This design was run with a modified .lib file in place of the original IHP SG13G2 PDK's. Gate delays, capacitances and power were changed (see the excerpt below), so these are not the results of the original IHP SG13G2. The PDK's .lef, .gds and wire RC files are unchanged.

===== config.mk =====
export PLATFORM = ihp-sg13g2
export DESIGN_NAME = hazard_ctrl_flat
export DESIGN_NICKNAME = d
export VERILOG_FILES = /design/src/rtl/hazard_pkg.sv /design/src/rtl/hazard_ctrl_if.sv /design/src/rtl/hazard_mul_tracker.sv /design/src/rtl/hazard_ctrl.sv /design/src/flat_wrapper.sv
export SDC_FILE = /design/constraint.sdc
export NUM_CORES = 1
export LEC_CHECK = 0
export BUFFER_PORTS_ARGS = -buffer_cell sg13g2_buf_2
export CORE_UTILIZATION = 28
export DETAILED_ROUTE_END_ITERATION = 12
export GPL_TIMING_DRIVEN = 1
export LIB_FILES = /design/modified/sg13g2_stdcell_typ_1p20V_25C.lib
export PLACE_DENSITY = 0.52
export SETUP_SLACK_MARGIN = 0.5
export SLEW_MARGIN = 20
export SYNTH_ARGS = -nofsm -noshare
export SYNTH_HDL_FRONTEND = slang
export SYNTH_SLANG_ARGS = --single-unit

===== constraint.sdc =====
create_clock -name clk -period 2.6 [get_ports clk]
set_input_delay 0.13 -clock clk [delete_from_list [all_inputs] [get_ports clk]]
set_output_delay 0.13 -clock clk [all_outputs]
set_load 0.03 [all_outputs]

===== src/rtl/hazard_pkg.sv =====
// Shared types and constants for the forwarding/hazard controller slice.
package hazard_pkg;

  localparam int unsigned DEF_REG_AW  = 5;
  localparam int unsigned DEF_NUM_RD  = 2;
  localparam int unsigned DEF_NUM_FWD = 2;
  localparam int unsigned DEF_MUL_LAT = 3;

  localparam int unsigned SEL_RF   = 0;
  localparam int unsigned REG_ZERO = 0;

  typedef enum logic [0:0] {
    IDLE = 1'b0,
    BUSY = 1'b1
  } mul_state_e;

  // Forward-select code for pipeline stage k (0 = EX).
  function automatic int unsigned fwd_code(input int unsigned stage);
    return stage + 1;
  endfunction

endpackage


===== src/rtl/hazard_ctrl_if.sv =====
// ID/pipeline-stage bundle seen by the hazard controller.
// Optional HAZ_STATS_EN adds the saturating statistics counters.
interface hazard_ctrl_if import hazard_pkg::*; #(
  parameter int unsigned REG_AW  = DEF_REG_AW,
  parameter int unsigned NUM_RD  = DEF_NUM_RD,
  parameter int unsigned NUM_FWD = DEF_NUM_FWD,
  parameter int unsigned SEL_W   = $clog2(NUM_FWD + 1)
);

  logic                      id_valid;
  logic [NUM_RD-1:0]         id_rd_en;
  logic [NUM_RD*REG_AW-1:0]  id_rd_addr;
  logic                      id_wr_en;
  logic [REG_AW-1:0]         id_wr_addr;
  logic                      id_is_mul;
  logic [NUM_FWD-1:0]        stg_wr_en;
  logic [NUM_FWD*REG_AW-1:0] stg_wr_addr;
  logic [NUM_FWD-1:0]        stg_is_load;

  logic [NUM_RD*SEL_W-1:0]   fwd_sel;
  logic                      stall;
  logic                      bubble;
  logic                      mul_busy;
  logic                      mul_done;
`ifdef HAZ_STATS_EN
  logic [31:0]               stat_loaduse;
  logic [31:0]               stat_mulstall;
  logic [31:0]               stat_fwd;
`endif

  modport master (
    output id_valid, id_rd_en, id_rd_addr, id_wr_en, id_wr_addr, id_is_mul,
    output stg_wr_en, stg_wr_addr, stg_is_load,
`ifdef HAZ_STATS_EN
    input  stat_loaduse, stat_mulstall, stat_fwd,
`endif
    input  fwd_sel, stall, bubble, mul_busy, mul_done
  );

  modport slave (
    input  id_valid, id_rd_en, id_rd_addr, id_wr_en, id_wr_addr, id_is_mul,
    input  stg_wr_en, stg_wr_addr, stg_is_load,
`ifdef HAZ_STATS_EN
    output stat_loaduse, stat_mulstall, stat_fwd,
`endif
    output fwd_sel, stall, bubble, mul_busy, mul_done
  );

endinterface


===== src/rtl/hazard_mul_tracker.sv =====
// Multicycle-multiply scoreboard: busy/countdown FSM, pending destination
// register and the RAW/WAW/structural stall compare against it.
module hazard_mul_tracker import hazard_pkg::*; #(
  parameter int unsigned REG_AW  = DEF_REG_AW,
  parameter int unsigned NUM_RD  = DEF_NUM_RD,
  parameter int unsigned MUL_LAT = DEF_MUL_LAT
) (
  input  logic                     clk,
  input  logic                     rst,
  input  logic                     id_valid,
  input  logic [NUM_RD-1:0]        id_rd_en,
  input  logic [NUM_RD*REG_AW-1:0] id_rd_addr,
  input  logic                     id_wr_en,
  input  logic [REG_AW-1:0]        id_wr_addr,
  input  logic                     id_is_mul,
  input  logic                     ext_stall,
  output logic                     mul_stall,
  output logic                     mul_busy,
  output logic                     mul_done
);

  localparam int unsigned CNT_W = $clog2(MUL_LAT);
  localparam logic [CNT_W-1:0] CNT_RELOAD = CNT_W'(MUL_LAT - 1);

  mul_state_e        state_q, state_d;
  logic [CNT_W-1:0]  cnt_q, cnt_d;
  logic [REG_AW-1:0] pend_q, pend_d;
  logic              done_q, done_d;

  logic raw_hit, waw_hit, struct_hit, pend_live, issue;

  always_comb begin
    raw_hit = 1'b0;
    for (int unsigned p = 0; p < NUM_RD; p++) begin
      if (id_rd_en[p] && id_rd_addr[p*REG_AW +: REG_AW] == pend_q)
        raw_hit = 1'b1;
    end
  end

  // The final (count 0) cycle writes back through the regfile bypass, so the
  // pending-register compare is only live while the count is non-zero.
  assign pend_live  = (state_q == BUSY) && (cnt_q != '0) &&
                      (pend_q != REG_AW'(REG_ZERO));
  assign waw_hit    = id_wr_en && (id_wr_addr == pend_q);
  assign struct_hit = (state_q == BUSY) && (cnt_q != '0) && id_is_mul;

  assign mul_stall = id_valid && ((pend_live && (raw_hit || waw_hit)) || struct_hit);
  assign issue     = id_valid && id_is_mul && !mul_stall && !ext_stall;

  always_comb begin
    state_d = state_q;
    cnt_d   = cnt_q;
    pend_d  = pend_q;
    done_d  = 1'b0;
    case (state_q)
      IDLE: begin
        if (issue) begin
          state_d = BUSY;
          cnt_d   = CNT_RELOAD;
          pend_d  = id_wr_addr;
        end
      end
      BUSY: begin
        if (cnt_q != '0) begin
          cnt_d  = cnt_q - 1'b1;
          done_d = (cnt_q == CNT_W'(1));
        end else if (issue) begin
          cnt_d  = CNT_RELOAD;
          pend_d = id_wr_addr;
        end else begin
          state_d = IDLE;
        end
      end
      default: state_d = IDLE;
    endcase
  end

  always_ff @(posedge clk or posedge rst) begin
    if (rst) begin
      state_q <= IDLE;
      cnt_q   <= '0;
      pend_q  <= '0;
      done_q  <= 1'b0;
    end else begin
      state_q <= state_d;
      cnt_q   <= cnt_d;
      pend_q  <= pend_d;
      done_q  <= done_d;
    end
  end

  assign mul_busy = (state_q == BUSY);
  assign mul_done = done_q;

endmodule


===== src/rtl/hazard_ctrl.sv =====
// Forwarding-select, load-use and multiply hazard controller beside the ID decoder.
// Optional HAZ_STATS_EN adds saturating stall/forward statistics counters.
module hazard_ctrl import hazard_pkg::*; #(
  parameter int unsigned REG_AW  = DEF_REG_AW,
  parameter int unsigned NUM_RD  = DEF_NUM_RD,
  parameter int unsigned NUM_FWD = DEF_NUM_FWD,
  parameter int unsigned MUL_LAT = DEF_MUL_LAT,
  parameter int unsigned SEL_W   = $clog2(NUM_FWD + 1)
) (
  input  logic         clk,
  input  logic         rst,
  hazard_ctrl_if.slave bus
);

  logic                    active;
  logic [SEL_W-1:0]        sel_arr [NUM_RD];
  logic                    lu_arr  [NUM_RD];
  logic [NUM_RD*SEL_W-1:0] fwd_flat;
  logic                    load_use;
  logic                    mul_stall;

  assign active = bus.id_valid && !rst;

  for (genvar p = 0; p < NUM_RD; p++) begin : g_port
    logic [REG_AW-1:0] ra;
    logic [SEL_W-1:0]  sel;
    logic              lu, fwd_found, shadowed, seen_load;

    assign ra = bus.id_rd_addr[p*REG_AW +: REG_AW];

    // Walk stages youngest first: the first non-load match forwards, and only
    // the youngest load stage can raise load-use, unless a younger match shadows it.
    always_comb begin
      sel       = SEL_W'(SEL_RF);
      lu        = 1'b0;
      fwd_found = 1'b0;
      shadowed  = 1'b0;
      seen_load = 1'b0;
      if (active && bus.id_rd_en[p] && ra != REG_AW'(REG_ZERO)) begin
        for (int unsigned k = 0; k < NUM_FWD; k++) begin
          if (bus.stg_wr_en[k] && bus.stg_is_load[k]) begin
            if (!seen_load && !shadowed &&
                bus.stg_wr_addr[k*REG_AW +: REG_AW] == ra)
              lu = 1'b1;
            seen_load = 1'b1;
          end else if (bus.stg_wr_en[k] &&
                       bus.stg_wr_addr[k*REG_AW +: REG_AW] == ra) begin
            shadowed = 1'b1;
            if (!fwd_found) begin
              sel       = SEL_W'(fwd_code(k));
              fwd_found = 1'b1;
            end
          end
        end
      end
    end

    assign sel_arr[p] = sel;
    assign lu_arr[p]  = lu;
  end

  always_comb begin
    fwd_flat = '0;
    load_use = 1'b0;
    for (int unsigned p = 0; p < NUM_RD; p++) begin
      fwd_flat[p*SEL_W +: SEL_W] = sel_arr[p];
      load_use = load_use | lu_arr[p];
    end
  end

  hazard_mul_tracker #(
    .REG_AW  (REG_AW),
    .NUM_RD  (NUM_RD),
    .MUL_LAT (MUL_LAT)
  ) u_mul (
    .clk        (clk),
    .rst        (rst),
    .id_valid   (active),
    .id_rd_en   (bus.id_rd_en),
    .id_rd_addr (bus.id_rd_addr),
    .id_wr_en   (bus.id_wr_en),
    .id_wr_addr (bus.id_wr_addr),
    .id_is_mul  (bus.id_is_mul),
    .ext_stall  (load_use),
    .mul_stall  (mul_stall),
    .mul_busy   (bus.mul_busy),
    .mul_done   (bus.mul_done)
  );

  assign bus.fwd_sel = fwd_flat;
  assign bus.stall   = load_use || mul_stall;
  assign bus.bubble  = load_use || mul_stall;

`ifdef HAZ_STATS_EN
  logic [31:0] st_lu_q, st_ms_q, st_fw_q;

  always_ff @(posedge clk or posedge rst) begin
    if (rst) begin
      st_lu_q <= '0;
      st_ms_q <= '0;
      st_fw_q <= '0;
    end else begin
      if (load_use && st_lu_q != '1)
        st_lu_q <= st_lu_q + 32'd1;
      if (mul_stall && st_ms_q != '1)
        st_ms_q <= st_ms_q + 32'd1;
      if ((|fwd_flat) && st_fw_q != '1)
        st_fw_q <= st_fw_q + 32'd1;
    end
  end

  assign bus.stat_loaduse  = st_lu_q;
  assign bus.stat_mulstall = st_ms_q;
  assign bus.stat_fwd      = st_fw_q;
`endif

endmodule


===== src/flat_wrapper.sv =====
// flat-port wrapper written by rule: the top's interface ports become plain ports
module hazard_ctrl_flat import hazard_pkg::*;
#(
  parameter int unsigned REG_AW  = DEF_REG_AW,
  parameter int unsigned NUM_RD  = DEF_NUM_RD,
  parameter int unsigned NUM_FWD = DEF_NUM_FWD,
  parameter int unsigned MUL_LAT = DEF_MUL_LAT,
  parameter int unsigned SEL_W   = $clog2(NUM_FWD + 1)
)
  (clk, rst, bus_id_valid, bus_id_rd_en, bus_id_rd_addr, bus_id_wr_en, bus_id_wr_addr, bus_id_is_mul, bus_stg_wr_en, bus_stg_wr_addr, bus_stg_is_load, bus_fwd_sel, bus_stall, bus_bubble, bus_mul_busy, bus_mul_done);
  hazard_ctrl_if #(.REG_AW(REG_AW), .NUM_RD(NUM_RD), .NUM_FWD(NUM_FWD), .SEL_W(SEL_W)) bus_i ();
  input  logic clk;
  input  logic rst;
  input wire logic [$bits(bus_i.id_valid)-1:0] bus_id_valid;
  input wire logic [$bits(bus_i.id_rd_en)-1:0] bus_id_rd_en;
  input wire logic [$bits(bus_i.id_rd_addr)-1:0] bus_id_rd_addr;
  input wire logic [$bits(bus_i.id_wr_en)-1:0] bus_id_wr_en;
  input wire logic [$bits(bus_i.id_wr_addr)-1:0] bus_id_wr_addr;
  input wire logic [$bits(bus_i.id_is_mul)-1:0] bus_id_is_mul;
  input wire logic [$bits(bus_i.stg_wr_en)-1:0] bus_stg_wr_en;
  input wire logic [$bits(bus_i.stg_wr_addr)-1:0] bus_stg_wr_addr;
  input wire logic [$bits(bus_i.stg_is_load)-1:0] bus_stg_is_load;
  output wire logic [$bits(bus_i.fwd_sel)-1:0] bus_fwd_sel;
  output wire logic [$bits(bus_i.stall)-1:0] bus_stall;
  output wire logic [$bits(bus_i.bubble)-1:0] bus_bubble;
  output wire logic [$bits(bus_i.mul_busy)-1:0] bus_mul_busy;
  output wire logic [$bits(bus_i.mul_done)-1:0] bus_mul_done;
  assign bus_i.id_valid = bus_id_valid;
  assign bus_i.id_rd_en = bus_id_rd_en;
  assign bus_i.id_rd_addr = bus_id_rd_addr;
  assign bus_i.id_wr_en = bus_id_wr_en;
  assign bus_i.id_wr_addr = bus_id_wr_addr;
  assign bus_i.id_is_mul = bus_id_is_mul;
  assign bus_i.stg_wr_en = bus_stg_wr_en;
  assign bus_i.stg_wr_addr = bus_stg_wr_addr;
  assign bus_i.stg_is_load = bus_stg_is_load;
  assign bus_fwd_sel = bus_i.fwd_sel;
  assign bus_stall = bus_i.stall;
  assign bus_bubble = bus_i.bubble;
  assign bus_mul_busy = bus_i.mul_busy;
  assign bus_mul_done = bus_i.mul_done;
  hazard_ctrl #(.REG_AW(REG_AW), .NUM_RD(NUM_RD), .NUM_FWD(NUM_FWD), .MUL_LAT(MUL_LAT), .SEL_W(SEL_W)) u_core (.clk(clk), .rst(rst), .bus(bus_i));
endmodule

===== ihp-sg13g2_excerpts/config.mk =====
# Excerpt of ihp-sg13g2/config.mk
# The design's config.mk overrides what is set with ?=.
export DONT_USE_CELLS += \
sg13g2_lgcp_1 \
sg13g2_sighold \
sg13g2_slgcp_1 \
sg13g2_dfrbp_2
export IO_PLACER_V ?= Metal2
export IO_PLACER_H ?= Metal3
export CORE_MARGIN ?= 17.5
export PLACE_DENSITY ?= 0.65
export MIN_ROUTING_LAYER    ?= Metal2
export MAX_ROUTING_LAYER    ?= Metal5

===== ihp-sg13g2_excerpts/tech.lef =====
# Excerpt of ihp-sg13g2/lef/sg13g2_tech.lef
LAYER Metal2
  TYPE ROUTING ;
  DIRECTION VERTICAL ;
  PITCH 0.48 ;
  WIDTH 0.20 ;
END Metal2
LAYER Metal3
  TYPE ROUTING ;
  DIRECTION HORIZONTAL ;
  PITCH 0.42 ;
  WIDTH 0.20 ;
END Metal3
LAYER Metal4
  TYPE ROUTING ;
  DIRECTION VERTICAL ;
  PITCH 0.48 ;
  WIDTH 0.20 ;
END Metal4
LAYER Metal5
  TYPE ROUTING ;
  DIRECTION HORIZONTAL ;
  PITCH 0.42 ;
  WIDTH 0.20 ;
END Metal5
# Excerpt of ihp-sg13g2/lef/sg13g2_stdcell.lef
SITE CoreSite
  CLASS CORE ;
  SIZE 0.48 BY 3.78 ;
END CoreSite

===== ihp-sg13g2_excerpts/setRC.tcl =====
# Excerpt of ihp-sg13g2/setRC.tcl
# Resistance in kohm and capacitance in pF, per um of wire. Final timing uses extracted values instead.
set_layer_rc -layer Metal2 -resistance 2.53519E-03 -capacitance 1.69121E-04
set_layer_rc -layer Metal3 -resistance 1.54329E-03 -capacitance 1.82832E-04
set_layer_rc -layer Metal4 -resistance 6.31424E-04 -capacitance 1.66454E-04
set_layer_rc -layer Metal5 -resistance 6.84051E-04 -capacitance 8.57431E-05
set_wire_rc -signal -resistance 2.07259E-03 -capacitance 1.73072E-04
set_wire_rc -clock -resistance 2.48603E-03 -capacitance 1.44812E-04

===== ihp-sg13g2_excerpts/modified/cells.lib =====
/* modified .lib: these are not the original PDK's values */
/* An excerpt, not the whole library; the values are the modified ones that the flow read. It holds,
   for a selection of cell families, the type with the most total area after synthesis (run 1). It
   also covers part of the worst setup path after layout (run 1). Delay tables are given for some
   arcs of that path, cut to the rows and columns near its slews and loads. Of an arc's conditions,
   only those that set its delay on the path are kept. The other tables are samples, cut to their
   first index points. Everything else is left out. */
/* /design/modified/sg13g2_stdcell_typ_1p20V_25C.lib (modified) */
library (sg13g2_stdcell_typ_1p20V_25C) {
  delay_model : table_lookup;
  capacitive_load_unit (1,pf);
  leakage_power_unit : "1pW";
  time_unit : "1ns";
  voltage_unit : "1V";
  nom_voltage : 1.2;
  power_lut_template (POWER_7x7ds1) {
    variable_1 : input_transition_time;
    variable_2 : total_output_net_capacitance;
  }
  lu_table_template (TIMING_DELAY_7x7ds1) {
    variable_1 : input_net_transition;
    variable_2 : total_output_net_capacitance;
  }
  power_lut_template (passive_POWER_7x1ds1) {
    variable_1 : input_transition_time;
  }
  cell (sg13g2_a21o_1) {
    area : 12.7008;
    cell_leakage_power : 99.7265;
    pin (X) {
      direction : "output";
      function : "((A1*A2)+B1)";
      max_capacitance : 0.3;
    }
    pin (A1) {
      direction : "input";
      capacitance : 0.00307087;
    }
    pin (A2) {
      direction : "input";
      capacitance : 0.00317229;
    }
    pin (B1) {
      direction : "input";
      capacitance : 0.00297374;
    }
  }
  cell (sg13g2_a21oi_1) {
    area : 9.072;
    pin (Y) {
      direction : "output";
      function : "!((A1*A2)+B1)";
      max_capacitance : 0.3;
      timing () {
        related_pin : "A2";
        timing_sense : negative_unate;
        timing_type : combinational;
        cell_fall (TIMING_DELAY_7x7ds1) {
          index_1 ("0.0186, 0.0966, 0.174");
          index_2 ("0.001, 0.0234");
          values ( \
            "0.0292967, 0.0926228", \
            "0.0485919, 0.117641", \
            "0.0612755, 0.139308" \
          );
        }
      }
    }
    pin (A1) {
      direction : "input";
      capacitance : 0.00340573;
    }
    pin (A2) {
      direction : "input";
      capacitance : 0.00344592;
    }
    pin (B1) {
      direction : "input";
      capacitance : 0.00325247;
    }
  }
  cell (sg13g2_and3_1) {
    area : 12.7008;
    cell_leakage_power : 105.597;
    pin (X) {
      direction : "output";
      function : "(A*B*C)";
      max_capacitance : 0.3;
      timing () {
        related_pin : "A";
        timing_sense : positive_unate;
        timing_type : combinational;
        cell_rise (TIMING_DELAY_7x7ds1) {
          index_1 ("0.0186, 0.0966, 0.174");
          index_2 ("0.001, 0.0234");
          values ( \
            "0.0683243, 0.125786", \
            "0.092492, 0.150342", \
            "0.110085, 0.169102" \
          );
        }
      }
    }
    pin (A) {
      direction : "input";
      capacitance : 0.00245965;
    }
    pin (B) {
      direction : "input";
      capacitance : 0.00243898;
    }
    pin (C) {
      direction : "input";
      capacitance : 0.00244681;
    }
  }
  cell (sg13g2_buf_1) {
    area : 7.2576;
    cell_leakage_power : 78.3251;
    pin (X) {
      direction : "output";
      function : "A";
      max_capacitance : 0.3;
    }
    pin (A) {
      direction : "input";
      capacitance : 0.00244446;
    }
  }
  cell (sg13g2_buf_2) {
    area : 9.072;
    pin (X) {
      direction : "output";
      function : "A";
      max_capacitance : 0.6;
      timing () {
        related_pin : "A";
        timing_sense : positive_unate;
        timing_type : combinational;
        cell_rise (TIMING_DELAY_7x7ds1) {
          index_1 ("0.0186, 0.0966, 0.174, 0.3294");
          index_2 ("0.001, 0.0468");
          values ( \
            "0.0599931, 0.135036", \
            "0.100054, 0.176254", \
            "0.125974, 0.203759", \
            "0.163487, 0.245797" \
          );
        }
      }
    }
    pin (A) {
      direction : "input";
      capacitance : 0.0028288;
    }
  }
  cell (sg13g2_dfrbpq_1) {
    area : 48.9888;
    cell_leakage_power : 357.361;
    pin (Q) {
      direction : "output";
      function : "IQ";
      max_capacitance : 0.3;
      timing () {
        related_pin : "CLK";
        timing_sense : non_unate;
        timing_type : rising_edge;
        cell_fall (TIMING_DELAY_7x7ds1) {
          index_1 ("0.0186, 0.0966");
          index_2 ("0.0234, 0.039, 0.0648");
          values ( \
            "0.154747, 0.180361, 0.222636", \
            "0.182671, 0.208386, 0.250639" \
          );
        }
      }
    }
    pin (CLK) {
      direction : "input";
      capacitance : 0.00329592;
      internal_power () {
        rise_power (passive_POWER_7x1ds1) {
          index_1 ("0.0186, 0.0966, 0.174");
          values ( \
            "0.0199947, 0.0192955, 0.0193433" \
          );
        }
      }
    }
    pin (D) {
      direction : "input";
      capacitance : 0.00168935;
    }
    pin (RESET_B) {
      direction : "input";
      capacitance : 0.00605313;
    }
    ff (IQ,IQN) {
      clear : "RESET_B'";
      clocked_on : "CLK";
      next_state : "D";
    }
  }
  cell (sg13g2_inv_1) {
    area : 5.4432;
    cell_leakage_power : 48.5125;
    pin (Y) {
      direction : "output";
      function : "!(A)";
      max_capacitance : 0.3;
      timing () {
        related_pin : "A";
        timing_sense : negative_unate;
        timing_type : combinational;
        cell_rise (TIMING_DELAY_7x7ds1) {
          index_1 ("0.0186, 0.0966, 0.174");
          index_2 ("0.001, 0.0234, 0.039");
          values ( \
            "0.0201534, 0.083199, 0.125574", \
            "0.0390367, 0.124831, 0.168895", \
            "0.0484701, 0.157809, 0.207012" \
          );
        }
      }
    }
    pin (A) {
      direction : "input";
      capacitance : 0.00372769;
    }
  }
  cell (sg13g2_mux2_1) {
    area : 18.144;
    cell_leakage_power : 150.267;
    pin (X) {
      direction : "output";
      function : "(!S*A0)+(S*A1)";
      max_capacitance : 0.3;
      timing () {
        related_pin : "A0";
        timing_sense : positive_unate;
        timing_type : combinational;
        cell_rise (TIMING_DELAY_7x7ds1) {
          index_1 ("0.0186, 0.0966");
          index_2 ("0.001, 0.0234, 0.039");
          values ( \
            "0.0832059, 0.157582, 0.204333", \
            "0.120608, 0.195335, 0.242187" \
          );
        }
      }
    }
    pin (A0) {
      direction : "input";
      capacitance : 0.00394838;
    }
    pin (A1) {
      direction : "input";
      capacitance : 0.00409615;
    }
    pin (S) {
      direction : "input";
      capacitance : 0.00717144;
    }
  }
  cell (sg13g2_nand3_1) {
    area : 9.072;
    cell_leakage_power : 46.2079;
    pin (Y) {
      direction : "output";
      function : "!(A*B*C)";
      max_capacitance : 0.3;
      timing () {
        related_pin : "B";
        timing_sense : negative_unate;
        timing_type : combinational;
        cell_rise (TIMING_DELAY_7x7ds1) {
          index_1 ("0.0186, 0.0966");
          index_2 ("0.001, 0.0234");
          values ( \
            "0.0262881, 0.0828548", \
            "0.0507718, 0.121416" \
          );
        }
      }
    }
    pin (A) {
      direction : "input";
      capacitance : 0.00388769;
    }
    pin (B) {
      direction : "input";
      capacitance : 0.00406281;
    }
    pin (C) {
      direction : "input";
      capacitance : 0.00402188;
    }
  }
  cell (sg13g2_nor4_1) {
    area : 10.8864;
    cell_leakage_power : 63.8476;
    pin (Y) {
      direction : "output";
      function : "!(A+B+C+D)";
      max_capacitance : 0.3;
      timing () {
        related_pin : "C";
        timing_sense : negative_unate;
        timing_type : combinational;
        cell_rise (TIMING_DELAY_7x7ds1) {
          index_1 ("0.0186, 0.0966");
          index_2 ("0.001, 0.0234, 0.039");
          values ( \
            "0.0722472, 0.269766, 0.405416", \
            "0.0899588, 0.288886, 0.425007" \
          );
        }
      }
      internal_power () {
        related_pin : "D";
        rise_power (POWER_7x7ds1) {
          index_1 ("0.0186, 0.0966");
          index_2 ("0.001, 0.0234");
          values ( \
            "0.00441324, 0.00478907", \
            "0.00420627, 0.00450588" \
          );
        }
      }
    }
    pin (A) {
      direction : "input";
      capacitance : 0.00394251;
    }
    pin (B) {
      direction : "input";
      capacitance : 0.00396396;
    }
    pin (C) {
      direction : "input";
      capacitance : 0.00392348;
    }
    pin (D) {
      direction : "input";
      capacitance : 0.00373902;
    }
  }
  cell (sg13g2_o21ai_1) {
    area : 9.072;
    cell_leakage_power : 100.046;
    pin (Y) {
      direction : "output";
      function : "!((A1+A2)*B1)";
      max_capacitance : 0.3;
      timing () {
        related_pin : "A1";
        timing_sense : negative_unate;
        timing_type : combinational;
        cell_rise (TIMING_DELAY_7x7ds1) {
          index_1 ("0.0186, 0.0966, 0.174");
          index_2 ("0.001, 0.0234");
          values ( \
            "0.0721888, 0.241517", \
            "0.102976, 0.276515", \
            "0.122995, 0.306466" \
          );
        }
      }
    }
    pin (A1) {
      direction : "input";
      capacitance : 0.00461902;
    }
    pin (A2) {
      direction : "input";
      capacitance : 0.00457662;
    }
    pin (B1) {
      direction : "input";
      capacitance : 0.00439719;
    }
  }
  cell (sg13g2_or2_2) {
    area : 10.8864;
    cell_leakage_power : 152.988;
    pin (X) {
      direction : "output";
      function : "(A+B)";
      max_capacitance : 0.6;
      timing () {
        related_pin : "A";
        timing_sense : positive_unate;
        timing_type : combinational;
        cell_rise (TIMING_DELAY_7x7ds1) {
          index_1 ("0.0186, 0.0966");
          index_2 ("0.001, 0.0468");
          values ( \
            "0.0572566, 0.118841", \
            "0.0929849, 0.15523" \
          );
        }
      }
    }
    pin (A) {
      direction : "input";
      capacitance : 0.00304555;
    }
    pin (B) {
      direction : "input";
      capacitance : 0.0028317;
    }
  }
  cell (sg13g2_xor2_1) {
    area : 14.5152;
    cell_leakage_power : 168.183;
    pin (X) {
      direction : "output";
      function : "(A^B)";
      max_capacitance : 0.3;
      timing () {
        related_pin : "B";
        timing_sense : positive_unate;
        timing_type : combinational;
        when : "!A";
        cell_fall (TIMING_DELAY_7x7ds1) {
          index_1 ("0.0966, 0.174, 0.3294");
          index_2 ("0.001, 0.0234");
          values ( \
            "0.109934, 0.171043", \
            "0.130764, 0.193411", \
            "0.160296, 0.226" \
          );
        }
      }
      internal_power () {
        related_pin : "B";
        rise_power (POWER_7x7ds1) {
          index_1 ("0.0186, 0.0966");
          index_2 ("0.001, 0.0234, 0.039");
          values ( \
            "0.00942537, 0.00887, 0.00858288", \
            "0.00850104, 0.0084274, 0.00824189" \
          );
        }
      }
    }
    pin (A) {
      direction : "input";
      capacitance : 0.00723904;
    }
    pin (B) {
      direction : "input";
      capacitance : 0.00647087;
    }
  }
}

# results with the modified .lib
After elaboration in Yosys (flattened, before gate mapping). Cells that the tools add are included.

Register bits after elaboration: 9. Logic and storage cells: 100. Output and inout port bits: 8.

Equality and inequality tests: 9. Add/subtract/negate cells: 1. Muxes and demuxes: 44. Bitwise logic cells: 2. Reduce and logical (&&, ||, !) cells: 40.

Operator list (count): 5-bit == test (7); 1-bit two-way mux (27); 1-bit logical AND (26); 2-bit two-way mux (12); 5-bit nonzero test (3); 5-bit two-way mux (2); 5-bit one-hot mux with 2 select lines (1); 1-bit logical NOT (7); 2-bit one-hot mux with 2 select lines (1); 1-bit logical OR (3); 2-bit by 1-bit == test with 1-bit output (second input constant) (1); 2-bit != test (second input constant) (1); 1-bit one-hot mux with 2 select lines (1); 2-bit nonzero test (1); 2-bit by 1-bit subtractor with 2-bit output (second input constant) (1); 1-bit NOT (1); 1-bit bitwise OR (1).

Depth between registers and ports, before layout. Gate-level depths: netlist (run 1).

Word-level depth: 17. Mapped depth: 7. Gate-level depth less buffers: 6.

Cells and area by module. Synthesis (run 1) repeated with hierarchy kept, for this count alone.

Cell total of the unflattened synthesis: 119. Area, all modules: 1707.2 um2.

By module, submodules not included: hazard_mul_tracker (area each 992.4 um2, cells an instance 54, sequential area each 440.9 um2, instances 1); hazard_ctrl (area each 714.8 um2, cells an instance 65, sequential area each 0.0 um2, instances 1).

Least setup slack after synthesis (run 1). OpenSTA, ideal clock, no wires.

Path type: register to output. From: register u_core.u_mul.pend_q[4]. To: output port bus_stall. Slack: 1.342 ns. Cell stages (with the launch flop): 8. Buffers on the path: 1. Required time: 2.470 ns. Arrival: 1.128 ns. Cells stage by stage: dfrbpq_1 > xor2_1 > nor4_1 > nand3_1 > nand3_1 > a21oi_1 > o21ai_1 > buf_1.

Word-level cells in the longest chain between the ends: 9. Elaborated cells between the ends (all ways): 15.

Ends and longest elaborated chain: start: declaration (RTL line hazard_mul_tracker.sv:27) `logic [REG_AW-1:0] pend_q, pend_d;`; start signal: assignment (RTL line hazard_mul_tracker.sv:87) `pend_q <= pend_d;`; 5-bit == test (RTL line hazard_mul_tracker.sv:35) `if (id_rd_en[p] && id_rd_addr[p*REG_AW +: REG_AW] == pend_q)`; 1-bit logical AND (RTL line hazard_mul_tracker.sv:35); 1-bit two-way mux (2 in a row) (RTL line hazard_mul_tracker.sv:35); 1-bit logical OR (RTL line hazard_mul_tracker.sv:47) `assign mul_stall = id_valid && ((pend_live && (raw_hit || waw_hit)) || struct_hit);`; 1-bit logical AND (*) (RTL line hazard_mul_tracker.sv:47); 1-bit logical OR (*) (RTL line hazard_mul_tracker.sv:47); 1-bit logical AND (*) (RTL line hazard_mul_tracker.sv:47); 1-bit logical OR (*); end: declaration (RTL line flat_wrapper.sv:24) `output wire logic [$bits(bus_i.stall)-1:0] bus_stall;`.

Every way passes the cells marked *; elsewhere a longest branch is shown, timed or not.

Final worst setup path (run 1).
From: register u_core.u_mul.pend_q[0]. To: output port bus_bubble.

Word-level cells in the longest chain between the ends: 9. Elaborated cells between the ends (all ways): 15.

Ends and longest elaborated chain: 5-bit == test (RTL line hazard_mul_tracker.sv:35); 1-bit logical AND (RTL line hazard_mul_tracker.sv:35); 1-bit two-way mux (2 in a row) (RTL line hazard_mul_tracker.sv:35); 1-bit logical OR (RTL line hazard_mul_tracker.sv:47); 1-bit logical AND (*) (RTL line hazard_mul_tracker.sv:47); 1-bit logical OR (*) (RTL line hazard_mul_tracker.sv:47); 1-bit logical AND (*) (RTL line hazard_mul_tracker.sv:47); 1-bit logical OR (*) (RTL line hazard_ctrl.sv:92) `assign bus.bubble = load_use || mul_stall;`; end: declaration (RTL line flat_wrapper.sv:25) `output wire logic [$bits(bus_i.bubble)-1:0] bus_bubble;`.

Marked as above.

Cells and area after synthesis (run 1), for the excerpt's cell types.
Instances and area: dfrbpq_1 (count 9, area 440.9 um2); xor2_1 (count 25, area 362.9 um2); nor4_1 (count 9, area 98.0 um2); mux2_1 (count 5, area 90.7 um2); nand3_1 (count 8, area 72.6 um2); and3_1 (count 5, area 63.5 um2); a21o_1 (count 3, area 38.1 um2); o21ai_1 (count 4, area 36.3 um2); a21oi_1 (count 3, area 27.2 um2); inv_1 (count 5, area 27.2 um2); or2_2 (count 1, area 10.9 um2); buf_1 (count 1, area 7.3 um2); other types (12) (count 42, area 435.4 um2); all cells (count 120, area 1710.9 um2).

Worst setup path after layout (run 1), arc by arc. Loads are pin plus wire capacitance. Wire resistance can move a delay away from a plain table lookup.

Path type: register to output. Clock arrival at the launching flip-flop: 0.1802 ns.

Arcs: dfrbpq_1 (arc CLK to Q, transitions rise to fall, input wire delay 0.0000 ns, input slew 0.0409 ns, fanout 5, load 0.0438 pF, cell delay 0.1956 ns, output arrival 0.3759 ns); xor2_1 (arc B to X, transitions fall to fall, input wire delay 0.0009 ns, input slew 0.1029 ns, fanout 1, load 0.0058 pF, cell delay 0.1249 ns, output arrival 0.5016 ns); nor4_1 (arc C to Y, transitions fall to rise, input wire delay 0.0000 ns, input slew 0.0706 ns, fanout 1, load 0.0067 pF, cell delay 0.1343 ns, output arrival 0.6359 ns); nand3_1 (arc B to Y, transitions rise to fall, input wire delay 0.0001 ns, input slew 0.1255 ns, fanout 1, load 0.0046 pF, cell delay 0.0973 ns, output arrival 0.7333 ns); nand3_1 (arc B to Y, transitions fall to rise, input wire delay 0.0000 ns, input slew 0.0639 ns, fanout 1, load 0.0045 pF, cell delay 0.0506 ns, output arrival 0.7840 ns); a21oi_1 (arc A2 to Y, transitions rise to fall, input wire delay 0.0000 ns, input slew 0.0410 ns, fanout 1, load 0.0063 pF, cell delay 0.0501 ns, output arrival 0.8342 ns); o21ai_1 (arc A1 to Y, transitions fall to rise, input wire delay 0.0001 ns, input slew 0.0378 ns, fanout 2, load 0.0086 pF, cell delay 0.1376 ns, output arrival 0.9719 ns); buf_2 (arc A to X, transitions rise to rise, input wire delay 0.0001 ns, input slew 0.1292 ns, fanout 1, load 0.0325 pF, cell delay 0.1635 ns, output arrival 1.1355 ns).

Arrival: 1.1359 ns. Required time: 2.4700 ns. Slack: 1.3341 ns.

# results with the modified .lib
==> results.py, run 1 <==
metrics = {
    "synthesis": {
        "synth_common_cells": "25 x xor2_1, 10 x xnor2_1, 9 x dfrbpq_1, 9 x nor4_1",
        "ys_ff_latch": 9,
        "seq_area_frac_synth_pct": 25.77,
        "yosysWarnings": 1,
        "netlist.area_leader.share_pct": 25.77,
        "ys.flop_type": "dfrbpq_1",
        "syn-num-nets": 156,
        "syn_avg_cell_area_um2": 14.26,
        "ys_top_cells_by_area": "dfrbpq_1 26%, xor2_1 21%, xnor2_1 8.5%, nor4_1 5.7%, mux2_1 5.3%",
        "synth.most_common_cell": "xor2_1",
        "ys_types": 24,
        "synth_top_cell_by_area": "dfrbpq_1",
        "postSynthCellCount": 120,
        "netlist_area_um2": 1711,
    },
    "setup_path": {
        "critical_path_class": "reg2out",
        "worstPathArrival_ps": 1140,
        "rr_worst_depth": 4,
        "crit_path_max_fanout": 5,
        "crit_required_ps": 2470,
        "end_kind": "output port",
        "critPathLaunchType": "flop",
    },
    "power": {
        "pwr_density_cell_nw_per_um2": 376.4,
        "irDropWorstVdd_v": 0.002205,
        "p_leak_nw": 212.3,
    },
    "route": {
        "postRouteAntennaNets": 0,
        "first_pass_iters": 4,
        "drc_errors": 0,
        "wl_metal3_um": 1677,
        "vias": 921,
        "wl_metal4_um": 18,
        "drtIter0Drc": 68,
        "wl_um": 4200,
        "via_per_inst": 5.515,
        "drt-wirelength-per-cell_um": 25.15,
        "wl_metal2_um": 2504,
    },
    "timing": {
        "slew_headroom_pct": 88.88,
        "rsz0062_at_grt": "no",
        "finalSetupViolCount": 0,
        "fmax_mhz": 789.9,
        "fin_crit_sh_pct": 48.69,
        "drv_fanout": 0,
        "skew_ps": 0.8996,
        "drv_slew": 0,
        "min_period_ps": 1266,
        "max_slew.worst_pin.slew_ps": 278.8,
        "timing.final.hold_violations": 0,
        "finalWorstSetupSlack_ps": 1334,
        "setup_tns_ps": 0,
    },
    "grt": {
        "overflow": 0,
        "grt_pass1_wl_um": 6357,
        "grt_start_max_net_pins": 9,
        "first_global_vias": 994,
        "grtUsageTotal_pct": 4.596,
        "antenna_found_initial": 0,
    },
    "placement": {
        "dp_worst_setup_slack_ps": 1256,
        "dpl_cell_area_um2": 2101,
        "gp_congestion": 0.4665,
        "dp_hpwl_um": 3697,
        "port_buffers": 43,
    },
    "clock_tree": {
        "clk_latency_ps": 180,
        "cts_resized": 0,
        "numCtsBuffers": 3,
        "cts_tree": "done",
        "cts_max_level": 1,
        "cts_setup_buffers": 0,
        "hold_buffers": 0,
        "clock_sinks": 9,
        "path_clk_slew_ps": 40,
        "clockBufferDepth": 2,
        "cts-root-buf": "buf_4",
    },
    "layout": {
        "diodes": 0,
        "layout.nets": 204,
        "final_area_um2": 2150,
        "syn_to_final_growth_pct": 25.66,
        "drive_above_1_share_pct": 28.74,
    },
    "die": {
        "die_w_um": 113.2,
        "core.rowCount": 20,
        "start_util_pct": 29.10,
        "die_y_um": 113.2,
        "nWellTaps": 0,
        "die_area_um2": 12810,
        "num_io_pins": 44,
        "coreArea_um2": 5879,
    },
    "worst_hold_path": {
        "hp-class": "in2async",
    },
    "flow_run": {
        "cap_violations": 0,
    },
    "run_status": {
        "status": "finished, final reports clean",
    },
}
==> routing by layer <==
layer	track usage (%)	vias to the layer above	share of wire (%)
Metal3	6.707	4	40
Metal2	12.38	399	60
Metal1	-	518	-
Metal4	0	0	0.43
Metal5	0	-	0
==> final timing paths <==
kind | to | from | slack, ps
min reg2reg | u_core.u_mul.cnt_q[1] | u_core.u_mul.cnt_q[1] | 240
max in group asynchronous | u_core.u_mul.pend_q[1] | rst | 2120
max reg2reg | u_core.u_mul.pend_q[0] | u_core.u_mul.cnt_q[0] | 1610
min | u_core.u_mul.mul_done | rst | 160
max | bus_bubble | u_core.u_mul.pend_q[0] | 1330
min in group clk | u_core.u_mul.pend_q[4] | bus_id_wr_addr[4] | 160
==> worst max-delay path, cell delays in order (launching register included) <==
cell,delay [ps]
dfrbpq_1,200
xor2_1,120
nor4_1,130
nand3_1,100
nand3_1,50
a21oi_1,50
o21ai_1,140
buf_2,160
==> state kept, by name, summed over array words and instances (netlist names) <==
signal / flops
u_core.u_mul.mul_done: 1
u_core.u_mul.cnt_q: 2
u_core.u_mul.mul_busy: 1
u_core.u_mul.pend_q: 5
==> area by class of cell <==
type	count	area [um^2]
Timing Repair Buffer	44	397.4
Fill cell	408	3729
Clock buffer	3	43.55
Sequential cell	9	440.9
Clock inverter	1	5.443
Inverter	5	27.22
Multi-Input combinational cell	105	1236
==> placed cells by master, fill, tap and decap left out <==
master     n
a21o_1     3
dfrbpq_1   9
and4_1     1
xor2_1    25
nor4_1     9
nand3_1    8
xnor2_1   10
nand3b_1   2
inv_1      6
a21oi_1    3
buf_2     43
nand2b_1   4
nor3_2     1
a22oi_1    2
nor3_1     5
mux2_1     5
or2_2      1
nand2_1    8
or2_1      1
nor2_1     5
buf_4      3
buf_1      1
and2_1     1
o21ai_1    4
nor2b_1    2
and3_1     5
==> per-stage QoR <==
| stage | hold WS (ps) | utilization (%) | cells | total power, mW |
|---|---|---|---|---|
| floorplan | 218.5 | - | 120 | 0.6615 |
| global placement | 226.1 | 35.74 | 163 | 0.7267 |
| detailed placement | 227.6 | 35.74 | 163 | 0.7316 |
| CTS | 154.6 | 36.57 | 167 | 0.8132 |
| global route | 149.2 | 36.57 | 167 | 0.8431 |
| finish | 156.7 | 36.57 | 167 | 0.8093 |
==> power by group <==
group	internal, mW	total (mW)	switching (mW)
Sequential	0.459	0.510	0.0509
Combinational	0.127	0.217	0.0895
Clock	0.0491	0.0824	0.0332
Total	0.636	0.809	0.174
==> kinds of logic (layout without fill, tap and decap cells) <==
group | count (synthesis) | in the layout | share of synthesized area, %
AND/OR/NAND/NOR | 53 | 53 | 30.01
multiplexers | 5 | 5 | 5.302
flip-flops | 9 | 9 | 25.77
AO/OA/AOI/OAI | 12 | 12 | 7.207
buffers and inverters | 6 | 53 | 2.015
XOR/XNOR | 35 | 35 | 29.69
Power figures use the tool's default switching activity.
==> run 2: changes to the inputs <==
==> constraint.sdc (replaced) <==
create_clock -name clk -period 1.3 [get_ports clk]
set_input_delay 0.065 -clock clk [delete_from_list [all_inputs] [get_ports clk]]
set_output_delay 0.065 -clock clk [all_outputs]
set_load 0.03 [all_outputs]
# results with the modified .lib
==> results.py, run 2 (synthesis results as in run 1) <==
metrics = {
    "run_status": {
        "status": "finished, final reports clean",
    },
    "power": {
        "seq_power_share_pct": 58.3,
        "p_leak_nw": 183.1,
        "pwr_density_cell_nw_per_um2": 622.8,
        "finalPower_mw": 1.774,
        "p_switching_mw": 0.3821,
        "p_int_mw": 1.392,
        "p_sw_share_pct": 21.54,
        "irDropWorstVdd_v": 0.006322,
        "pwr-share-clk_pct": 9.3,
        "comb_power_share_pct": 32.5,
    },
    "die": {
        "die_area_um2": 12810,
        "core.rowCount": 20,
        "coreArea_um2": 5879,
        "start_util_pct": 29.10,
        "die_w_um": 113.2,
        "nWellTaps": 0,
        "num_io_pins": 44,
        "die_y_um": 113.2,
    },
    "layout": {
        "diodes": 0,
        "drive_above_1_share_pct": 37.89,
        "reg.largest.list": "u_core.u_mul.pend_q (5), u_core.u_mul.cnt_q (2)",
        "final_area_um2": 2849,
        "regMostFlops": "u_core.u_mul.pend_q",
        "largest_reg_flops": 5,
        "n_fill_cell": 364,
        "final_common_cell": "buf_2",
        "layout.nets": 227,
        "mostFrequentLayoutCells": "32 x buf_2, 25 x xor2_1, 18 x buf_1, 10 x xnor2_1, 9 x buf_8",
        "syn_to_final_growth_pct": 66.49,
    },
    "route": {
        "via_per_inst": 5.542,
        "highest_layer": "Metal4",
        "postRouteAntennaNets": 0,
        "wl_um": 4953,
        "first_pass_iters": 6,
        "wl_metal4_um": 127,
        "drt-wirelength-per-cell_um": 26.07,
        "drc_errors": 0,
        "wl_metal3_um": 2263,
        "drtIter0Drc": 36,
        "vias": 1053,
        "wl_metal2_um": 2561,
    },
    "grt": {
        "antenna_found_initial": 0,
        "grt_pass1_wl_um": 7272,
        "grtUsageTotal_pct": 5.227,
        "overflow": 0,
        "first_global_vias": 1136,
        "grt_start_max_net_pins": 9,
    },
    "timing": {
        "setup_tns_ps": 0,
        "skew_ps": 1.873,
        "rsz0062_at_grt": "yes",
        "slew_headroom_pct": 89.72,
        "max_slew.worst_pin.slew_ps": 257.8,
        "drv_slew": 0,
        "fmax_mhz": 878.3,
        "min_period_ps": 1139,
        "timing.final.hold_violations": 0,
        "finalSetupViolCount": 0,
        "drv_fanout": 0,
        "fin_crit_sh_pct": 87.58,
    },
    "placement": {
        "dp_hpwl_um": 3859,
        "dpl_cell_area_um2": 2128,
        "gp_congestion": 0.4928,
        "port_buffers": 43,
    },
    "setup_path": {
        "worstPathArrival_ps": 1070,
        "crit_required_ps": 1240,
        "crit_path_max_fanout": 5,
        "end_kind": "output port",
        "critical_path_class": "reg2out",
        "critPathLaunchType": "flop",
    },
    "clock_tree": {
        "cts-root-buf": "buf_4",
        "cts_tree": "done",
        "cts_max_level": 1,
        "clk_latency_ps": 180,
        "numCtsBuffers": 3,
        "path_clk_slew_ps": 40,
        "clockBufferDepth": 2,
        "clock_sinks": 9,
    },
    "worst_hold_path": {
        "hp-class": "in2reg",
    },
    "flow_run": {
        "cap_violations": 0,
    },
}
[run 2: changes by cell type in the layout (fill, tap and decap cells not counted), sizes merged]
cell / change
buf: +23
[run 2: final timing paths]
path                                             start                endpoint  cells after the start  slack (ps)
worst max-delay path            u_core.u_mul.pend_q[1]              bus_bubble                      7         160
worst min-delay path                 bus_id_wr_addr[0]  u_core.u_mul.pend_q[0]                      2          90
worst max register to register   u_core.u_mul.cnt_q[0]  u_core.u_mul.pend_q[4]                      5         410
worst min register to register   u_core.u_mul.cnt_q[1]   u_core.u_mul.cnt_q[1]                      1         240
max in group asynchronous                          rst  u_core.u_mul.pend_q[4]                      3         890
min in group asynchronous                          rst   u_core.u_mul.mul_done                      2         100
[run 2: what timing repair did]
item,in CTS,in global routing
gates cloned,0,0
setup buffers,16,5
pin swaps,18,16
resized for setup,25,24
setup endpoints to repair,13,14
hold buffers,0,0
[run 2: power groups by stage]
stage	clock network, mW	registers, mW	logic (mW)
global route	0.174	1.05	0.615
global placement	0	1.05	0.431
detailed placement	0	1.05	0.436
CTS	0.166	1.04	0.507
finish	0.164	1.03	0.576
floorplan	0	1.04	0.310
[run 2: cell type report]
class | count | area (um^2) | area share (%)
Clock inverter | 1 | 5.443 | 0.1911
Timing Repair Buffer | 67 | 996.1 | 34.97
Sequential cell | 9 | 450.0 | 15.80
Multi-Input combinational cell | 105 | 1326 | 46.56
Inverter | 5 | 27.22 | 0.9554
Clock buffer | 3 | 43.55 | 1.529
[run 2: metrics by stage]
stage | setup slack [ps] | cells | hold WS (ps) | util (%)
finish | 161.4 | 190 | 94.93 | 48.46
global route | 35.12 | 190 | 94.87 | 48.46
CTS | 105.5 | 185 | 91.22 | 43.67
detailed placement | 62.45 | 165 | 228.9 | 36.20
global placement | 123.3 | 165 | 225.4 | 36.20
floorplan | 168.6 | 120 | 186.2 | -
[run 2: metal layers]
layer	global-route usage, %	up-vias
Metal3	8.197	18
Metal5	0	-
Metal4	0.5678	0
Metal2	12.76	468
Metal1	-	567
[run 2: worst max-delay path, stage by stage (launching register included)]
cell	delay, ps
dfrbpq_2	170
xor2_1	110
nor4_2	120
nand3_1	90
nand3_1	50
a21oi_1	50
o21ai_1	140
buf_2	170
==> run 3: changes to the inputs <==
--- a/config.mk
+++ b/config.mk
@@ -6,11 +6,12 @@
 export NUM_CORES = 1
 export LEC_CHECK = 0
 export BUFFER_PORTS_ARGS = -buffer_cell sg13g2_buf_2
-export CORE_UTILIZATION = 28
+export CORE_AREA = 18 18 81 84
 export DETAILED_ROUTE_END_ITERATION = 12
+export DIE_AREA = 0 0 99 102
 export GPL_TIMING_DRIVEN = 1
 export LIB_FILES = /design/modified/sg13g2_stdcell_typ_1p20V_25C.lib
-export PLACE_DENSITY = 0.52
+export PLACE_DENSITY = 0.74
 export SETUP_SLACK_MARGIN = 0.5
 export SLEW_MARGIN = 20
 export SYNTH_ARGS = -nofsm -noshare
# results with the modified .lib
==> results.py, run 3 (synthesis results as in run 1) <==
metrics = {
    "layout": {
        "final_common_cell": "buf_2",
        "final_util_pct": 66.20,
        "drive_above_1_share_pct": 35.79,
        "mostFrequentLayoutCells": "36 x buf_2, 25 x xor2_1, 20 x buf_1, 10 x xnor2_1",
        "largest_reg_flops": 5,
        "final_area_um2": 2654,
        "layout.nets": 227,
        "n_fill_cell": 208,
        "reg.largest.list": "u_core.u_mul.pend_q (5), u_core.u_mul.cnt_q (2)",
        "final_cells": 190,
        "multi_input_area_um2": 1297,
        "diodes": 0,
        "syn_to_final_growth_pct": 55.14,
        "regArea_um2": 453.6,
        "regMostFlops": "u_core.u_mul.pend_q",
    },
    "run_status": {
        "status": "finished, final reports clean",
    },
    "power": {
        "comb_power_share_pct": 33.8,
        "irDropWorstVdd_v": 0.007429,
        "pwr-share-clk_pct": 6.8,
        "p_switching_mw": 0.3803,
        "p_leak_nw": 88.63,
        "p_sw_share_pct": 22.04,
        "p_int_mw": 1.345,
        "finalPower_mw": 1.726,
        "pwr_density_cell_nw_per_um2": 650.1,
        "seq_power_share_pct": 59.4,
    },
    "clock_tree": {
        "clock_sinks": 9,
        "cts-root-buf": "buf_2",
        "cts_max_level": 1,
        "clockBufferDepth": 2,
        "clk_latency_ps": 170,
        "cts_tree": "done",
        "path_clk_slew_ps": 60,
        "numCtsBuffers": 3,
    },
    "timing": {
        "rsz0062_at_grt": "yes",
        "finalWorstSetupSlack_ps": 135.7,
        "timing.final.hold_violations": 0,
        "slew_headroom_pct": 89.49,
        "drv_fanout": 0,
        "max_slew.worst_pin.slew_ps": 263.5,
        "setup_tns_ps": 0,
        "drv_slew": 0,
        "fmax_mhz": 858.9,
        "finalSetupViolCount": 0,
        "fin_crit_sh_pct": 89.56,
        "min_period_ps": 1164,
        "hold_ws_ps": 102.4,
        "skew_ps": 6.221,
    },
    "worst_hold_path": {
        "hp-class": "in2reg",
        "hold_depth": 2,
    },
    "route": {
        "drt-wirelength-per-cell_um": 25.53,
        "postRouteAntennaNets": 0,
        "wl_um": 4850,
        "wl_metal4_um": 361,
        "via_per_inst": 5.874,
        "drc_errors": 0,
        "drtIter0Drc": 74,
        "first_pass_iters": 4,
        "wl_metal3_um": 2072,
        "vias": 1116,
        "wl_metal2_um": 2417,
    },
    "setup_path": {
        "worstPathArrival_ps": 1100,
        "end_kind": "output port",
        "endpoint": "bus_stall",
        "r2r_slack_ps": 390,
        "critical_path_class": "reg2out",
        "r2r_end": "u_core.u_mul.pend_q[1]",
        "rr_worst_depth": 5,
        "crit_path_start": "u_core.u_mul.pend_q[4]",
        "timing.rr.start": "u_core.u_mul.cnt_q[1]",
        "crit_path_max_fanout": 4,
        "critPathLaunchType": "flop",
        "crit_required_ps": 1240,
    },
    "die": {
        "die_w_um": 99,
        "die_area_um2": 10100,
        "coreArea_um2": 4010,
        "num_io_pins": 44,
        "start_util_pct": 42.67,
        "die_y_um": 102,
        "nWellTaps": 0,
        "core.rowCount": 17,
    },
    "grt": {
        "grt_start_max_net_pins": 9,
        "first_global_vias": 1134,
        "grt_pass1_wl_um": 7452,
        "grtUsageTotal_pct": 6.717,
        "overflow": 0,
        "antenna_found_initial": 0,
    },
    "placement": {
        "dpl_cell_area_um2": 2114,
        "port_buffers": 43,
        "gp_congestion": 0.4989,
        "dp_hpwl_um": 3843,
        "dp_worst_setup_slack_ps": 31.25,
        "dp_cells": 163,
    },
    "flow_run": {
        "cap_violations": 0,
    },
}
-- run 3: worst min path at each step --
| stage | slack (ps) | end | startpoint |
|---|---|---|---|
| global placement | 230 | u_core.u_mul.cnt_q[1] | u_core.u_mul.cnt_q[1] |
| finish | 100 | u_core.u_mul.pend_q[2] | bus_id_wr_addr[2] |
| global route | 90 | u_core.u_mul.pend_q[2] | bus_id_wr_addr[2] |
| floorplan | 190 | u_core.u_mul.pend_q[0] | bus_id_wr_addr[0] |
| detailed placement | 230 | u_core.u_mul.mul_done | u_core.u_mul.cnt_q[0] |
| CTS | 100 | u_core.u_mul.pend_q[2] | bus_id_wr_addr[2] |
-- run 3: cell type report --
class / count / area share, %
Clock inverter: 1 / 0.2051
Sequential cell: 9 / 17.09
Clock buffer: 3 / 1.025
Timing Repair Buffer: 67 / 31.78
Multi-Input combinational cell: 105 / 48.87
Inverter: 5 / 1.025
-- run 3: routing by layer --
layer,up-vias,global-route usage (%),share of wire (%)
Metal4,0,0.5172,7.4
Metal2,500,17.87,50
Metal1,563,-,-
Metal5,-,0,0
Metal3,53,9.402,43
-- run 3: timing repair --
action,CTS,global route
pin swaps,21,13
resized for setup,28,5
setup buffers,15,8
endpoints found under the setup margin,13,13
hold buffers,0,0
-- run 3: critical path, stage by stage, from the launching register on --
cell and delay, ps:
dfrbpq_2 170, xor2_1 110, nor4_2 120, nand3_1 100, nand3_1 60, a21oi_1 50
o21ai_1 150, buf_2 170
-- run 3: power groups by stage --
stage | clock network, mW | registers [mW] | logic [mW]
after global placement | 0 | 1.04 | 0.426
after detailed placement | 0 | 1.05 | 0.440
final | 0.117 | 1.03 | 0.582
after global routing | 0.133 | 1.03 | 0.625
after CTS | 0.121 | 1.03 | 0.524
after floorplan | 0 | 1.04 | 0.310
